[config.mk]
export PLATFORM = ihp-sg13g2
export DESIGN_NAME = time_set_ctrl
export DESIGN_NICKNAME = d
export VERILOG_FILES = /design/src/rtl/time_set_ctrl.sv
export SDC_FILE = /design/constraint.sdc
export NUM_CORES = 1
export LEC_CHECK = 0
export BUFFER_PORTS_ARGS = -buffer_cell sg13g2_buf_4
export CORE_MARGIN = 17
export CORE_UTILIZATION = 30
export CTS_BUF_LIST = sg13g2_buf_16
export DETAILED_ROUTE_END_ITERATION = 10
export GPL_TIMING_DRIVEN = 0
export PLACE_DENSITY = 0.46
export SLEW_MARGIN = 20
export SYNTH_ARGS = -nofsm -noshare
export SYNTH_HDL_FRONTEND = slang
export SYNTH_SLANG_ARGS = --single-unit
[constraint.sdc]
create_clock -name clk -period 1.95 [get_ports clk]
set_input_delay 0.195 -clock clk [delete_from_list [all_inputs] [get_ports clk]]
set_output_delay 0.195 -clock clk [all_outputs]
set_load 0.05 [all_outputs]
[src/rtl/time_set_ctrl.sv]
// time_set_ctrl: button-driven BCD HH:MM (24 h) time-entry controller.
// It captures the watch's current digits and lets the user edit them one digit at a time.
// The edited digits are presented on *_init together with a one-cycle load pulse.
// Each raw button is synchronized and debounced, and a rising edge of the debounced level is a press.
// Optional build macro TIME_SET_AUTOREPEAT_EN: while inc is held during editing,
// an extra inc press is generated every REPEAT_CYCLES cycles.
module time_set_ctrl #(
  parameter int SYNC_STAGES     = 2,
  parameter int DEBOUNCE_CYCLES = 16,
  parameter int BLINK_W         = 8,
  parameter int TIMEOUT_CYCLES  = 1024,
  parameter int REPEAT_CYCLES   = 64
) (
  input  logic       clk,
  input  logic       rst,
  input  logic       btn_mode,
  input  logic       btn_inc,
  input  logic       btn_ok,
  input  logic [3:0] hourdec_now,
  input  logic [3:0] hourone_now,
  input  logic [3:0] mindec_now,
  input  logic [3:0] minone_now,
  output logic [3:0] hourdec_init,
  output logic [3:0] hourone_init,
  output logic [3:0] mindec_init,
  output logic [3:0] minone_init,
  output logic       load,
  output logic       editing,
  output logic [1:0] digit_sel,
  output logic       blink
);

  typedef enum logic [2:0] {
    S_IDLE,
    S_EDIT_HD,
    S_EDIT_HO,
    S_EDIT_MD,
    S_EDIT_MO,
    S_COMMIT
  } state_t;

  localparam int B_MODE = 0;
  localparam int B_INC  = 1;
  localparam int B_OK   = 2;

  localparam int DB_W = (DEBOUNCE_CYCLES > 1) ? $clog2(DEBOUNCE_CYCLES) : 1;
  localparam int TO_W = (TIMEOUT_CYCLES  > 1) ? $clog2(TIMEOUT_CYCLES)  : 1;
  localparam int RP_W = (REPEAT_CYCLES   > 1) ? $clog2(REPEAT_CYCLES)   : 1;

`ifdef TIME_SET_AUTOREPEAT_EN
  localparam bit AUTOREPEAT = 1'b1;
`else
  localparam bit AUTOREPEAT = 1'b0;
`endif

  logic [2:0]                  btn_raw;
  logic [2:0][SYNC_STAGES-1:0] sync_q;
  logic [2:0][DB_W-1:0]        db_cnt;
  logic [2:0]                  db_level;
  logic [2:0]                  press;
  logic [RP_W-1:0]             rep_cnt;
  logic                        rep_press;
  logic                        ok_evt, mode_evt, inc_evt, any_evt;

  state_t             state;
  logic [3:0]         hd_q, ho_q, md_q, mo_q;
  logic [3:0]         cap_hd, cap_ho, cap_md, cap_mo;
  logic [TO_W-1:0]    to_cnt;
  logic [BLINK_W-1:0] blink_cnt;

  assign btn_raw = {btn_ok, btn_inc, btn_mode};

  // Synchronize and debounce each button; emit a one-cycle press on a debounced rising edge
  always_ff @(posedge clk or posedge rst) begin
    if (rst) begin
      // NOTE: these per-button flop arrays are control state, so they are reset like any register; only true RAM arrays are left unreset.
      sync_q   <= '0;
      db_cnt   <= '0;
      db_level <= '0;
      press    <= '0;
    end else begin
      // NOTE: sequential state uses non-blocking assignments so every flop samples pre-edge values, matching the hardware.
      for (int i = 0; i < 3; i++) begin
        sync_q[i] <= {sync_q[i][SYNC_STAGES-2:0], btn_raw[i]};
        press[i]  <= 1'b0;
        if (sync_q[i][SYNC_STAGES-1] == db_level[i]) begin
          db_cnt[i] <= '0;
        end else if (db_cnt[i] == DB_W'(DEBOUNCE_CYCLES - 1)) begin
          db_cnt[i]   <= '0;
          db_level[i] <= ~db_level[i];
          press[i]    <= ~db_level[i];
        end else begin
          db_cnt[i] <= db_cnt[i] + 1'b1;
        end
      end
    end
  end

  // Auto-repeat timer: restarts on each real inc press and runs while debounced inc is held during editing
  always_ff @(posedge clk or posedge rst) begin
    if (rst) begin
      rep_cnt   <= '0;
      rep_press <= 1'b0;
    end else begin
      rep_press <= 1'b0;
      if (press[B_INC] || !db_level[B_INC] || !editing) begin
        rep_cnt <= '0;
      end else if (rep_cnt == RP_W'(REPEAT_CYCLES - 1)) begin
        rep_cnt   <= '0;
        rep_press <= AUTOREPEAT;
      end else begin
        rep_cnt <= rep_cnt + 1'b1;
      end
    end
  end

  // Same-cycle presses resolve as ok > mode > inc; dropped presses still count as activity
  assign ok_evt   = press[B_OK];
  assign mode_evt = press[B_MODE] & ~press[B_OK];
  assign inc_evt  = (press[B_INC] | rep_press) & ~press[B_OK] & ~press[B_MODE];
  assign any_evt  = (|press) | rep_press;

  // Sanitize the watch's digits on capture so the edit registers always hold a legal time
  always_comb begin
    // NOTE: every always_comb output gets a default first so no path can infer a latch.
    cap_hd = hourdec_now;
    cap_ho = hourone_now;
    cap_md = mindec_now;
    cap_mo = minone_now;
    if (hourdec_now > 4'd2) cap_hd = 4'd0;
    if (cap_hd == 4'd2 && hourone_now > 4'd3) cap_ho = 4'd3;
    else if (hourone_now > 4'd9)              cap_ho = 4'd0;
    if (mindec_now > 4'd5) cap_md = 4'd0;
    if (minone_now > 4'd9) cap_mo = 4'd0;
  end

  function automatic logic [3:0] wrap_inc(input logic [3:0] v, input logic [3:0] max_v);
    return (v >= max_v) ? 4'd0 : v + 4'd1;
  endfunction

  function automatic state_t next_edit(input state_t s);
    case (s)
      S_EDIT_HD: return S_EDIT_HO;
      S_EDIT_HO: return S_EDIT_MD;
      S_EDIT_MD: return S_EDIT_MO;
      default:   return S_EDIT_HD;
    endcase
  endfunction

  // Edit FSM: state, edit digits, timeout, blink phase and all registered outputs
  always_ff @(posedge clk or posedge rst) begin
    if (rst) begin
      state        <= S_IDLE;
      hd_q         <= '0;
      ho_q         <= '0;
      md_q         <= '0;
      mo_q         <= '0;
      hourdec_init <= '0;
      hourone_init <= '0;
      mindec_init  <= '0;
      minone_init  <= '0;
      load         <= 1'b0;
      editing      <= 1'b0;
      digit_sel    <= '0;
      to_cnt       <= '0;
      blink_cnt    <= '0;
    end else begin
      load <= 1'b0;
      case (state)
        S_IDLE: begin
          to_cnt    <= '0;
          blink_cnt <= '0;
          if (mode_evt) begin
            hd_q      <= cap_hd;
            ho_q      <= cap_ho;
            md_q      <= cap_md;
            mo_q      <= cap_mo;
            state     <= S_EDIT_HD;
            editing   <= 1'b1;
            digit_sel <= 2'd3;
          end
        end

        S_COMMIT: begin
          state <= S_IDLE;
        end

        default: begin
          blink_cnt <= blink_cnt + 1'b1;
          to_cnt    <= any_evt ? '0 : to_cnt + 1'b1;
          if (ok_evt) begin
            state        <= S_COMMIT;
            load         <= 1'b1;
            hourdec_init <= hd_q;
            hourone_init <= ho_q;
            mindec_init  <= md_q;
            minone_init  <= mo_q;
            editing      <= 1'b0;
            blink_cnt    <= '0;
          end else if (mode_evt) begin
            state     <= next_edit(state);
            digit_sel <= digit_sel - 2'd1;
            blink_cnt <= '0;
          end else if (inc_evt) begin
            case (state)
              S_EDIT_HD: begin
                hd_q <= wrap_inc(hd_q, 4'd2);
                // Moving to the 20s forces the hour-ones digit into 0..3
                if (hd_q == 4'd1 && ho_q > 4'd3) ho_q <= 4'd3;
              end
              S_EDIT_HO: ho_q <= wrap_inc(ho_q, (hd_q == 4'd2) ? 4'd3 : 4'd9);
              S_EDIT_MD: md_q <= wrap_inc(md_q, 4'd5);
              S_EDIT_MO: mo_q <= wrap_inc(mo_q, 4'd9);
              default: ;
            endcase
          end else if (to_cnt == TO_W'(TIMEOUT_CYCLES - 1)) begin
            state     <= S_IDLE;
            editing   <= 1'b0;
            blink_cnt <= '0;
          end
        end
      endcase
    end
  end

  assign blink = blink_cnt[BLINK_W-1];

endmodule

==> results_dict.tcl, run 1 <==
set metrics [dict create \
    outcome "finished with violations" \
    violations "max-fanout violations" \
    p_total_mw 3.949 \
    path_common_cell "buf_1" \
    port_buffers 38 \
    setup_violations 0 \
    yosysUniqueCellTypes 33 \
    finalWeightedCongestion 0.4635 \
    drc_errors 0 \
    drt_iter0_drc 119 \
    wl_per_cell_um 24.54 \
    insertion_delay_ns 0.21 \
    p_per_area_mw_per_mm2 482.1 \
    relSlewSlack_pct 85.71 \
    p_leak_nw 872.6 \
    ys_ff_latch 75 \
    cp_slowest_stage_delay_ns 0.23 \
    place_hpwl_mm 8.791 \
    clkSinkCount 75 \
    synth_ff_type "dfrbpq_1" \
    drtPass1Iterations 4 \
    die_w_um 182.9 \
    core_region_area_mm2 0.02130 \
    drv_cap 0 \
    ys_warn_count 1 \
    rsz0062_at_grt "false" \
    groute.usage.overall_pct 5.006 \
    synth-seq-area-share_pct 55.23 \
    cts_max_level 4 \
    slew_viol_final 0 \
    num-fill-cells 1323 \
    period_share_pct 85.18 \
    n_tap_cell 0 \
    num_vias 2884 \
    finalSetupTns_ns 0 \
    max_freq_mhz 602.0 \
    start_util_pct 31.23 \
    netlist_area_mm2 0.006653 \
    wl_metal3_mm 5.667 \
    cts_resized 0 \
    grt_pass1_vias 3044 \
    fin_cells 472 \
    hold_violations 0 \
    tightestPinTransition_ns 0.3584 \
    cts_setup_buffers 0 \
    placementRows 38 \
    worstPathRequired_ns 2.04 \
    finalWorstSetupSlack_ns 0.2890 \
    area_growth_pct 23.13 \
    synth_cells 386 \
    wirelength_mm 11.59 \
    crit_arrival_ns 1.76 \
    drive_gt1_share_pct 13.98 \
    root_buffer "buf_16" \
    crit_chain "buf_8 > buf_1 > nand3b_1 > buf_2 > buf_1 > nand3_1 > buf_2 > buf_1 > mux2_1" \
    grt_max_degree 17 \
    io_pins 42 \
    grt_antenna_before_repair 0 \
    place_ws_ns 0.2473 \
    antenna_cells 0 \
    slowest_stage "buf_1" \
    die_h_um 182.9 \
    setup.worst_path.start_class "flip-flop" \
    finalClockSkew_ns 0.004100 \
    place_inst 450 \
    layout_commonest_cell "dfrbpq_1" \
    cts_tree "built" \
    cts_inserted_buffers 17 \
    mostFrequentLayoutCells "dfrbpq_1 (75), nor2_1 (48), o21ai_1 (41), buf_4 (39), nand2_1 (38)" \
    hold_buffers 0 \
    min_period_ns 1.661 \
    layout.nets 490 \
    vias_per_cell 6.110 \
    grt_pass1_wl_mm 18.96 \
    endpoint_kind "flip-flop" \
    holdCritPathClass "in2reg" \
    overflow 0 \
    cts.clk_slew.worst_paths_ns 0.02 \
    worstPathMaxFanout 8 \
    drt-metal2-wl_mm 5.893 \
    drv_fanout 1 \
    dieArea_mm2 0.03346 \
    clockBufferDepth 2 \
    synth.avg_cell_area_um2 17.24 \
    postRouteAntennaNets 0 \
    route.metal4.wl_um 24 \
    ir_drop_uv 8928 \
    crit_type "reg2reg" \
]
## kinds of logic after synthesis
| family | count (synthesis) | synth area share (%) |
|---|---|---|
| DFF | 75 | 55.23 |
| muxes | 13 | 3.545 |
| and+or+nand+nor | 162 | 21.03 |
| xor gates and xnor gates | 22 | 4.800 |
| buffers and inverters | 35 | 3.709 |
| other | 1 | 0.1091 |
| AOI/OAI and AO/OA | 78 | 11.58 |
## flip-flops by register name, summed over array words and instances (netlist names)
signal / flops
hourone_init: 4
load: 1
state: 3
ho_q: 4
hourdec_init: 2
to_cnt: 10
md_q: 3
mo_q: 4
editing: 1
digit_sel: 2
minone_init: 4
sync_q: 6
mindec_init: 3
press: 3
hd_q: 2
db_cnt: 12
db_level: 3
blink_cnt: 8
## cell usage after synthesis (all sizes together), types with 9 or more instances
library cell  instances  share of area [%]
xor2                 13                2.8
inv                  22                1.8
mux2                 13                3.5
nand3                14                1.9
nand2                38                4.1
a22oi                13                2.1
xnor2                 9                2.0
nor2b                11                1.5
a21oi                16                2.3
nor3                 12                1.9
o21ai                41                5.6
nor2                 49                5.4
buf                  13                1.9
dfrbpq               75                 55
## final cells by class
cell class | count | area [um^2] | share of cell area [%]
buffer | 13 | 127.0 | 1.550
clock buffer | 17 | 771.1 | 9.413
clock inverter | 5 | 27.22 | 0.3322
inverter | 22 | 119.8 | 1.462
multi-input combinational | 275 | 2725 | 33.27
sequential | 75 | 3674 | 44.85
tie | 3 | 21.77 | 0.2658
timing repair buffer | 62 | 725.8 | 8.859
## report_power, final
group / total (mW) / switching (mW) / internal (mW)
combinational: 0.0883 / 0.0492 / 0.0390
clock: 1.78 / 0.515 / 1.26
sequential: 2.08 / 0.0113 / 2.07
total: 3.95 / 0.576 / 3.37
## worst paths after layout
path	start	to	slack, ns	cells after the start
max in group asynchronous	rst	db_level[0]	0.68	6
worst min register to register	sync_q[0]	sync_q[1]	0.19	0
worst max register to register	state[2]	mindec_init[2]	0.29	9
worst min-delay path	btn_ok	sync_q[4]	0.07	1
min in group asynchronous	rst	to_cnt[0]	0.46	3
worst max-delay path	state[2]	mindec_init[2]	0.29	9
## metal layers
layer | part of all wire [%] | up-vias | track usage, %
Metal1 | - | 1554 | -
Metal3 | 49 | 14 | 8.681
Metal2 | 51 | 1316 | 11.65
Metal4 | 0.21 | 0 | 0
Metal5 | 0 | - | 0
## critical path, delay by kind of cell (launching register included)
kind / cells / cell delay (ns)
flops: 1 / 0.18
simple gates: 2 / 0.30
buf+inv: 6 / 0.85
mux: 1 / 0.21
## metrics by stage
stage	hold slack, ns	utilization (%)	cell area [um^2]
global route	0.04400	38.45	8192
global placement	0.1838	33.89	7220
detailed placement	0.1842	34.70	7394
floorplan	0.1836	-	6668
finish	0.06951	38.45	8192
CTS	0.05365	38.45	8192
No activity file was read; power rests on OpenSTA's default activity.
==> inputs of run 2 (changes only) <==
CORE_ASPECT_RATIO = 0.75   (was unset)
clock period = 1.85 ns   (was 1.95 ns; I/O delays follow)
==> results_dict.tcl, run 2 (synthesis results as in run 1) <==
set metrics [dict create \
    mostFrequentLayoutCells "dfrbpq_1 (75), nor2_1 (48), o21ai_1 (41), buf_4 (39), nand2_1 (38)" \
    p_total_mw 4.167 \
    place_hpwl_mm 8.809 \
    cts_tree "built" \
    drtPass1Iterations 4 \
    n_tap_cell 0 \
    postRouteAntennaNets 0 \
    die_w_um 206.0 \
    wirelength_mm 11.61 \
    finalWorstSetupSlack_ns 0.1725 \
    root_buffer "buf_16" \
    clockBufferDepth 2 \
    cts.clk_slew.worst_paths_ns 0.02 \
    layout.nets 491 \
    rsz0062_at_grt "false" \
    drt_iter0_drc 129 \
    finalWeightedCongestion 0.4598 \
    wl_per_cell_um 24.54 \
    tightestPinTransition_ns 0.3852 \
    endpoint_kind "flip-flop" \
    crit_chain "buf_8 > buf_1 > nand3b_1 > buf_2 > buf_1 > nand3_1 > buf_2 > buf_1 > mux2_1" \
    path_common_cell "buf_1" \
    ir_drop_uv 8585 \
    max_freq_mhz 596.1 \
    holdCritPathClass "in2reg" \
    grt_pass1_wl_mm 19.04 \
    slowest_stage "buf_1" \
    antenna_cells 0 \
    area_growth_pct 23.23 \
    worstPathMaxFanout 8 \
    cts_inserted_buffers 17 \
    vias_per_cell 6.015 \
    finalClockSkew_ns 0.004355 \
    drive_gt1_share_pct 13.95 \
    core_region_area_mm2 0.02138 \
    hold_violations 0 \
    crit_arrival_ns 1.77 \
    p_per_area_mw_per_mm2 508.2 \
    cts_max_level 4 \
    cp_slowest_stage_delay_ns 0.22 \
    largest-register "db_cnt" \
    groute.usage.overall_pct 5.029 \
    outcome "finished with violations" \
    period_share_pct 90.68 \
    place_ws_ns 0.1641 \
    num_vias 2845 \
    min_period_ns 1.678 \
    port_buffers 38 \
    layout_commonest_cell "dfrbpq_1" \
    die_h_um 163.0 \
    drc_errors 0 \
    hold_buffers 0 \
    setup.worst_path.start_class "flip-flop" \
    drv_fanout 1 \
    grt_max_degree 17 \
    cts_setup_buffers 0 \
    start_util_pct 31.13 \
    grt_antenna_before_repair 0 \
    placementRows 33 \
    worstPathRequired_ns 1.94 \
    relSlewSlack_pct 84.64 \
    top_regs "db_cnt x12, to_cnt x10, blink_cnt x8" \
    clkSinkCount 75 \
    dieArea_mm2 0.03357 \
    insertion_delay_ns 0.21 \
    crit_type "reg2reg" \
    largest_register_ffs 12 \
    overflow 0 \
    io_pins 42 \
    violations "max-fanout violations" \
    grt_pass1_vias 3039 \
    slew_viol_final 0 \
    cts_resized 0 \
    setup_violations 0 \
    drv_cap 0 \
    num-fill-cells 1328 \
    p_leak_nw 877.9 \
]
[run 2: changes by cell type in the layout (fill, tap and decap cells not counted), sizes merged]
cell,change
buf,+1
[run 2: worst paths after layout]
path	depth (start not counted)	slack [ns]	endpoint	start
setup / recovery	9	0.17	hourone_init[0]	state[2]
hold / removal	1	0.06	sync_q[0]	btn_mode
setup reg to reg	9	0.17	hourone_init[0]	state[2]
max in group asynchronous	6	0.76	state[0]	rst
min in group asynchronous	3	0.33	editing	rst
hold reg to reg	0	0.19	sync_q[5]	sync_q[4]
[run 2: per-layer routing]
metal   global-route usage, %  wire length, um  vias up
Metal5                      0                0        -
Metal4                0.01340              128        0
Metal3                  8.946             5790       29
Metal1                      -                -     1562
Metal2                  11.39             5689     1254
[run 2: critical path, delay by kind of cell, from the launching register on]
kind	cells	cell delay [ns]
buf+inv	6	0.87
mux	1	0.21
simple gates	2	0.30
flops	1	0.18
[run 2: final cells by class]
| class | instances | area [um^2] | share of cell area (%) |
|---|---|---|---|
| multi-input cells | 275 | 2725 | 33.24 |
| clock inverters | 5 | 27.22 | 0.3319 |
| flip-flops and latches | 75 | 3674 | 44.81 |
| plain buffers | 13 | 127.0 | 1.549 |
| repair buffers | 63 | 733.0 | 8.940 |
| inverters | 22 | 119.8 | 1.460 |
| tie cells | 3 | 21.77 | 0.2655 |
| clock buffers | 17 | 771.1 | 9.405 |
[run 2: power breakdown]
group	internal, mW	switching (mW)	total (mW)
Clock	1.33	0.548	1.88
Sequential	2.18	0.0120	2.19
Combinational	0.0414	0.0508	0.0923
[run 2: metrics by stage]
step                area [um^2]  hold slack [ns]  setup TNS [ns]  instances  utilization, %
floorplan                  6668           0.1836               0        388               -
finish                     8199          0.05795               0        473           38.36
global placement           7220           0.1840          -36.65        426           33.77
global route               8199          0.02892               0        473           38.36
detailed placement         7401           0.1858               0        451           34.62
CTS                        8199          0.03109               0        473           38.36
==> inputs of run 3 (changes only) <==
GPL_TIMING_DRIVEN = 1   (was 0)
==> results_dict.tcl, run 3 (synthesis results as in run 1) <==
set metrics [dict create \
    area_growth_pct 22.03 \
    layout_commonest_cell "dfrbpq_1" \
    finish.utilization_pct 37.98 \
    power.internal_mw 3.557 \
    die_h_um 163.0 \
    cts_tree "built" \
    largest_register_ffs 12 \
    cts_resized 0 \
    clockBufferDepth 2 \
    finalSetupTns_ns 0 \
    postRouteAntennaNets 0 \
    start_util_pct 31.13 \
    layout.nets 482 \
    place_inst 442 \
    period_share_pct 72.81 \
    fin_cells 464 \
    pwr-share-seq_pct 52.8 \
    finalClockSkew_ns 0.007294 \
    die_w_um 206.0 \
    dieArea_mm2 0.03357 \
    comb_power_share_pct 2.3 \
    drt-metal2-wl_mm 5.359 \
    worstPathMaxFanout 8 \
    timing.rr.start "state[2]" \
    root_buffer "buf_16" \
    p_per_area_mw_per_mm2 511.7 \
    placementRows 33 \
    finalWeightedCongestion 0.4611 \
    endpoint_kind "flip-flop" \
    groute.usage.overall_pct 4.806 \
    grt_pass1_wl_mm 18.50 \
    ir_drop_uv 3061 \
    cts_max_level 4 \
    hold_violations 0 \
    max_freq_mhz 742.4 \
    io_pins 42 \
    cts_setup_buffers 0 \
    slew_viol_final 0 \
    worstPathRequired_ns 1.95 \
    violations "max-fanout violations" \
    rsz0062_at_grt "false" \
    swShare_pct 14.37 \
    port_buffers 38 \
    outcome "finished with violations" \
    num_vias 2818 \
    cts_inserted_buffers 17 \
    min-delay-start "btn_ok" \
    insertion_delay_ns 0.22 \
    setup_violations 0 \
    drive_gt1_share_pct 13.15 \
    overflow 0 \
    mostFrequentLayoutCells "dfrbpq_1 (75), nor2_1 (48), o21ai_1 (41), nand2_1 (38), buf_4 (38)" \
    wl_per_cell_um 24.03 \
    drv_cap 0 \
    p_clk_share_pct 44.9 \
    drtPass1Iterations 5 \
    power.switching_mw 0.5970 \
    p_leak_nw 877.0 \
    vias_per_cell 6.073 \
    top_regs "db_cnt x12, to_cnt x10, blink_cnt x8" \
    grt_antenna_before_repair 0 \
    hold_buffers 0 \
    antenna_cells 0 \
    drv_fanout 1 \
    grt_pass1_vias 3015 \
    n_tap_cell 0 \
    place_hpwl_mm 8.651 \
    crit_start "state[2]" \
    largest-register "db_cnt" \
    drt_iter0_drc 149 \
    clkSinkCount 75 \
    wirelength_mm 11.15 \
    wl_metal3_mm 5.631 \
    tightestPinTransition_ns 0.4054 \
    crit_type "reg2reg" \
    relSlewSlack_pct 83.83 \
    min_period_ns 1.347 \
    crit_arrival_ns 1.45 \
    route.metal4.wl_um 140 \
    drc_errors 0 \
    setup.worst_path.start_class "flip-flop" \
    core_region_area_mm2 0.02138 \
    holdCritPathClass "in2reg" \
    cts.clk_slew.worst_paths_ns 0.02 \
    grt_max_degree 17 \
]
[run 3: cell count changes in the layout (fill, tap and decap cells not counted), sizes merged]
cell and change:
buf -9
[run 3: power by group through the flow]
stage	sequential [mW]	combinational, mW	clock [mW]
6_report	2.20	0.0943	1.87
5_1_grt	2.20	0.106	1.98
4_1_cts	2.19	0.0964	1.90
3_5_place_dp	2.21	0.0959	0
3_3_place_gp	2.21	0.0949	0
2_1_floorplan	2.21	0.0494	0
[run 3: layout make-up]
cell class,count,area [um^2]
repair buffers,67,780.2
tie cells,3,21.77
flip-flops and latches,75,3674
fillers,1340,13260
clock inverters,5,27.22
inverters,22,119.8
clock buffers,17,771.1
multi-input cells,275,2725
[run 3: worst paths after layout]
path	slack (ns)	depth (start not counted)	end
max reg2reg	0.50	5	hourdec_init[1]
min reg2reg	0.19	0	sync_q[3]
max in group asynchronous	1.07	4	db_cnt[8]
min	0.06	1	sync_q[4]
min in group asynchronous	0.36	2	md_q[2]
max	0.50	5	hourdec_init[1]
[run 3: layer usage]
metal	track usage, %	share of wire, %
Metal2	10.57	48
Metal3	8.801	51
Metal4	0	1.3
Metal5	0	0.18
[run 3: critical path: stages, from the launching register on]
cell and delay [ns]:
dfrbpq_1 0.18, buf_1 0.15, or3_1 0.20, nand3_1 0.33, buf_1 0.22, mux2_1 0.16
[run 3: through the flow]
| step | power, mW | setup WS [ns] | cell area, um^2 | hold WS [ns] |
|---|---|---|---|---|
| floorplan | 2.262 | 0.1527 | 6668 | 0.1836 |
| detailed placement | 2.307 | 0.4891 | 7321 | 0.1842 |
| global route | 4.279 | 0.3719 | 8119 | 0.02084 |
| CTS | 4.193 | 0.4846 | 8119 | 0.03843 |
| finish | 4.155 | 0.5030 | 8119 | 0.05734 |
| global placement | 2.306 | 0.5271 | 7321 | 0.1844 |
